<file path="config.mk">
export PLATFORM = asap7
export DESIGN_NAME = ndp_result_packer
export DESIGN_NICKNAME = d
export VERILOG_FILES = /design/src/rtl/ndp_result_packer.sv
export SDC_FILE = /design/constraint.sdc
export NUM_CORES = 2
export LEC_CHECK = 0
export BUFFER_PORTS_ARGS = -buffer_cell BUFx4_ASAP7_75t_R
export CAP_MARGIN = 15
export CORE_ASPECT_RATIO = 0.6
export CORE_MARGIN = 1.5
export CORE_UTILIZATION = 56
export CORNER = TC
export CTS_CLUSTER_DIAMETER = 30
export DETAILED_ROUTE_END_ITERATION = 8
export PLACE_DENSITY = 0.79
export SETUP_SLACK_MARGIN = 2.0
export SLEW_MARGIN = 15
export SYNTH_ARGS = -nofsm -noshare
export SYNTH_HDL_FRONTEND = slang
export SYNTH_SLANG_ARGS = --single-unit
</file>
<file path="constraint.sdc">
# times in ps, capacitances in fF
create_clock -name axi_aclk -period 1997 [get_ports axi_aclk]
set_clock_uncertainty 20 [all_clocks]
set_input_delay 99.85 -clock axi_aclk [delete_from_list [all_inputs] [get_ports axi_aclk]]
set_output_delay 99.85 -clock axi_aclk [all_outputs]
set_load 0.5 [all_outputs]
</file>
<file path="src/rtl/ndp_result_packer.sv">
// ndp_result_packer
// Packs narrow NDP result beats (lane 0 first) into wide output words with a
// byte keep and a last flag, buffered by a small output FIFO so that memory
// backpressure does not stall the core until the FIFO is full.
module ndp_result_packer #(
  parameter int C_IN_WIDTH  = 64,
  parameter int C_OUT_WIDTH = 512,
  parameter int FIFO_DEPTH  = 4
) (
  input  logic                     axi_aclk,
  input  logic                     axi_areset,
  input  logic [C_IN_WIDTH-1:0]    s_axis_tdata,
  input  logic                     s_axis_tvalid,
  input  logic                     s_axis_tlast,
  output logic                     s_axis_tready,
  output logic [C_OUT_WIDTH-1:0]   m_axis_tdata,
  output logic [C_OUT_WIDTH/8-1:0] m_axis_tkeep,
  output logic                     m_axis_tlast,
  output logic                     m_axis_tvalid,
  input  logic                     m_axis_tready,
  output logic                     packet_done,
  output logic [31:0]              word_count
);

  localparam int R  = C_OUT_WIDTH / C_IN_WIDTH;
  localparam int KW = C_OUT_WIDTH / 8;
  localparam int LB = C_IN_WIDTH / 8;
  localparam int IW = (R > 1) ? $clog2(R) : 1;
  localparam int AW = (FIFO_DEPTH > 1) ? $clog2(FIFO_DEPTH) : 1;

  logic [IW-1:0]          idx_q, idx_d;
  logic [C_OUT_WIDTH-1:0] acc_q, acc_d;
  logic [C_OUT_WIDTH-1:0] word_d;
  logic [KW-1:0]          keep_d;

  logic [C_OUT_WIDTH-1:0] mem_data [FIFO_DEPTH];
  logic [KW-1:0]          mem_keep [FIFO_DEPTH];
  logic                   mem_last [FIFO_DEPTH];

  logic [AW-1:0] wr_ptr_q, wr_ptr_d, rd_ptr_q, rd_ptr_d;
  logic [AW:0]   count_q, count_d;
  logic          packet_done_q, packet_done_d;
  logic [31:0]   word_count_q, word_count_d;

  logic full, empty, in_fire, lane_end, push, pop;

  // Ready depends only on the registered occupancy (never on m_axis_tready);
  // it is also held low while reset is applied.
  assign full          = (count_q == (AW+1)'(FIFO_DEPTH));
  assign empty         = (count_q == '0);
  assign s_axis_tready = ~full & ~axi_areset;
  assign in_fire       = s_axis_tvalid & s_axis_tready;
  assign lane_end      = (idx_q == IW'(R - 1)) | s_axis_tlast;
  assign push          = in_fire & lane_end;

  // Head of FIFO drives the master side; outputs read as zero while empty.
  assign m_axis_tvalid = ~empty;
  assign pop           = m_axis_tvalid & m_axis_tready;
  assign m_axis_tdata  = empty ? '0 : mem_data[rd_ptr_q];
  assign m_axis_tkeep  = empty ? '0 : mem_keep[rd_ptr_q];
  assign m_axis_tlast  = empty ? 1'b0 : mem_last[rd_ptr_q];
  assign packet_done   = packet_done_q;
  assign word_count    = word_count_q;

  // Merge the incoming beat into the accumulator and build the lane keep mask.
  always_comb begin
    word_d = acc_q;
    word_d[idx_q*C_IN_WIDTH +: C_IN_WIDTH] = s_axis_tdata;
    keep_d = '0;
    for (int l = 0; l < R; l++) begin
      if (l <= int'(idx_q)) keep_d[l*LB +: LB] = '1;
    end
    idx_d = idx_q;
    acc_d = acc_q;
    if (in_fire) begin
      if (lane_end) begin
        idx_d = '0;
        acc_d = '0;
      end else begin
        idx_d = idx_q + 1'b1;
        acc_d = word_d;
      end
    end
  end

  // FIFO pointer/occupancy and downstream statistics next-state.
  always_comb begin
    wr_ptr_d      = wr_ptr_q + AW'(push);
    rd_ptr_d      = rd_ptr_q + AW'(pop);
    count_d       = count_q;
    case ({push, pop})
      2'b10:   count_d = count_q + 1'b1;
      2'b01:   count_d = count_q - 1'b1;
      default: count_d = count_q;
    endcase
    packet_done_d = pop & m_axis_tlast;
    word_count_d  = word_count_q + 32'(pop);
  end

  // State registers; reset discards any partial word and all queued words.
  always_ff @(posedge axi_aclk or posedge axi_areset) begin
    if (axi_areset) begin
      idx_q         <= '0;
      acc_q         <= '0;
      wr_ptr_q      <= '0;
      rd_ptr_q      <= '0;
      count_q       <= '0;
      packet_done_q <= 1'b0;
      word_count_q  <= '0;
    end else begin
      idx_q         <= idx_d;
      acc_q         <= acc_d;
      wr_ptr_q      <= wr_ptr_d;
      rd_ptr_q      <= rd_ptr_d;
      count_q       <= count_d;
      packet_done_q <= packet_done_d;
      word_count_q  <= word_count_d;
    end
  end

  // FIFO storage; contents are only visible through the occupancy-gated head.
  always_ff @(posedge axi_aclk) begin
    if (push) begin
      mem_data[wr_ptr_q] <= word_d;
      mem_keep[wr_ptr_q] <= keep_d;
      mem_last[wr_ptr_q] <= s_axis_tlast;
    end
  end

endmodule
</file>
==> summary.txt <==
Cells and area
  – Non-Filler Instances: about 15000
  – Register Area: 817 µm²
  – Core Util, Final: 0.603
  – Footprint of the multi-input gates: 850 µm²
  – ANT cells: 0
  – Commonest non-fill, non-tap cell in the layout: NAND2x1
  – Final-stage net count: 14000
  – Share of cells above drive strength 1: 0.381
  – Filler instances: 15700
  – Area delta synth->final: 6.65%
  – Most frequent cells in the layout: NAND2x1 (2212), OA21x2 (2168), DFFHQNx1 (2080), INVx1 (1272), OA211x2 (1041)

Worst setup path
  – FF-to-FF End: mem_data[3][113]
  – RR Startpoint: count_q[0]
  – R2R depth: 8
  – Max FO, Critical Path: 106
  – Critical Path Source Type: flip-flop
  – WP data required: about 1900 ps
  – CP Capture Type: primary output
  – Worst path arrival time: 840 ps
  – Critical path class: reg -> out
  – Flop-to-flop setup slack: around 1100 ps

STA
  – Post-layout worst setup margin: 1037 ps
  – Max Clk Rate: 1.04 GHz
  – Setup Viol. Count Final: 0
  – Final number of max-transition violations: 41
  – Post-route setup TNS: 0 ps
  – RSZ-0062 raised after global routing: false
  – Worst slew pin tran: 360 ps
  – Final Hold Vio Count: 0
  – Final Cycle Share: 0.481
  – Max-Slew Margin vs Limit: -0.125
  – Minimum clock period: 960 ps

CTS
  – Bufs on Longest Clock Path: 4
  – CTS tree: built
  – Clock Latency Late Sink: about 130 ps
  – Clock sink count: ~2600
  – Post-CTS Setup Inserts: 0
  – Root Driver: BUFx16f
  – H-tree Lvls: 4
  – Clock transition at path regs: between 20 and 25 ps
  – # resized after CTS: 0
  – Post-CTS Hold Fix Bufs: between 50 and 60
  – TritonCTS buffer count: between 100 and 150

Synthesis
  – Ys Warns: 1
  – Netlist cell types: 33
  – Mapped Cells: 13500
  – Sequential area share after synthesis: 0.450
  – Synth top area cells: DFFHQNx1 (33%), OA21x2 (12%), DFFASRHQNx1 (12%)
  – Area leader, netlist: DFFHQNx1
  – Avg Inst Size Synth: 0.134 µm²
  – Number of synthesized register bits: between 2000 and 3000
  – Cell Area, Synth: 1820 µm²
  – Top-area cell type share of the netlist area: 0.334

Place
  – Hpwl dp: 29300 µm
  – Worst slack, placed: 1129 ps
  – Inst Count DP: around 14000
  – Final GP Congestion: 0.570
  – Port Buffers: 680

Detailed routing
  – M2 wire length: 16600 µm
  – Routed Antenna Nets: 0
  – DR iter-0 viols: 3407
  – Routed WL per cell: roughly 3.2 µm
  – Vias: 126000
  – DR pass1 iterations: 5
  – Drt drc: 0
  – Avg Vias per Cell: 8.67
  – M4 routed WL: slightly below 8000 µm
  – Final wirelength: 47000 µm
  – M3 WL: roughly 21000 µm

Worst hold path
  – Hold path cells: 3
  – Hold EP: mem_data[0][9]
  – Hold/Removal Path Class: in -> reg
  – Hold wc startpoint: s_axis_tdata[9]

Pwr
  – Tot Pwr: roughly 8.5 mW
  – Leakage: 1680 nW
  – P per Cell Area: 4400 nW/µm²
  – VDD IR max: 0.00255 V

Global route
  – Total Routing Usage GR: 0.150
  – Vias in the first global route: 104000
  – Pin count of the biggest net entering global routing: 154
  – First-pass GRT wire length: 67300 µm
  – Global route overflow: 0

Floorplanning
  – Initial Utilization: 0.565
  – Core area: around 3200 µm²
  – # rows: 162
  – Die area: between 3000 and 4000 µm²
  – DIE WIDTH: between 70 and 80 µm
  – IO Pins: a little under 700
  – Die span in y: about 47 µm

Status
  – Status: finished with violations
  – Failing checks: slew limit

Flow run
  – MaxCap Viol Count: 0
==> final cells by class <==
cell class	count	area share
tap	488	0.00735
inverter	1277	0.0290
clock buffer	211	0.0373
multi-input combinational	8433	0.439
sequential	2635	0.422
timing repair buffer	914	0.0514
tie	555	0.0125
clock inverter	31	0.00194
==> cell usage after synthesis, drive strengths merged <==
| master | n |
|---|---|
| AOI21 | 676 |
| OR5 | 3 |
| OA211 | 1041 |
| BUF | 1202 |
| XNOR2 | 35 |
| AND2 | 712 |
| AND4 | 68 |
| INV | 1277 |
| DFFHQN | 2080 |
| AO21 | 402 |
| OR2 | 230 |
| NOR2 | 255 |
| AO211 | 1 |
| OR4 | 147 |
| OR3 | 18 |
| XOR2 | 1 |
| DFFASRHQN | 555 |
| AO22 | 129 |
| OA21 | 2168 |
| OAI21 | 4 |
| TIEHI | 1 |
| OAI22 | 320 |
| NOR3 | 2 |
| NAND2 | 2212 |
| AND3 | 9 |
==> metal layers <==
metal,GRT usage,vias to the layer above
M1,-,45200
M2,0.368,70000
M3,0.285,9957
M4,0.0626,1008
M5,0.0215,20
M6,0.00105,4
M7,0,-
==> kinds of logic (layout without fill, tap and decap cells) <==
group	Yosys count	after routing	share of synthesized area
XOR/XNOR	36	36	0.00321
buffers and inverters	2479	2433	0.0822
AO/OA/AOI/OAI	4741	4741	0.287
flip-flops	2635	2635	0.450
AND/OR/NAND/NOR	3656	3656	0.178
other	1	555	0.0000241
==> power breakdown <==
group	switching, mW	internal [mW]
Clock	0.562	0.814
Combinational	1.80	2.21
Sequential	0.428	2.72
Total	2.78	5.74
==> how the worst max path moves through the flow <==
stage                     start                end  slack (ps)  depth (start not counted)
global route        rd_ptr_q[0]  m_axis_tdata[102]        1039                          8
CTS                 rd_ptr_q[0]  m_axis_tdata[347]        1111                          7
global placement     axi_areset   mem_data[3][113]        1124                          9
detailed placement   axi_areset   mem_data[3][113]        1129                          9
floorplan            axi_areset   mem_data[3][449]         690                          9
finish              rd_ptr_q[0]  m_axis_tdata[103]        1037                          8
==> worst max-delay path, cell delays in order (launching register included) <==
cell and delay (ps):
DFFASRHQNx1 120, BUFx10 66, BUFx24 48, BUFx10 71
BUFx24 42, BUFx6f 73, OA211x2 73, OA21x2 26
BUFx4 26
==> state kept, by name, indices dropped and copies added, names as in the netlist <==
signal / cells
word_count: 32
idx_q: 3
acc_q: 512
wr_ptr_q: 2
packet_done: 1
mem_last: 4
rd_ptr_q: 2
mem_keep: 28
count_q: 3
mem_data: 2048
==> metrics by stage <==
stage               area [µm²]  hold WS, ps
floorplan                 1840         33.5
global placement          1850         34.4
detailed placement        1850         34.8
CTS                       1930       0.0978
global route              1940         14.5
finish                    1940         23.5
(Power assumes the default switching activity.)
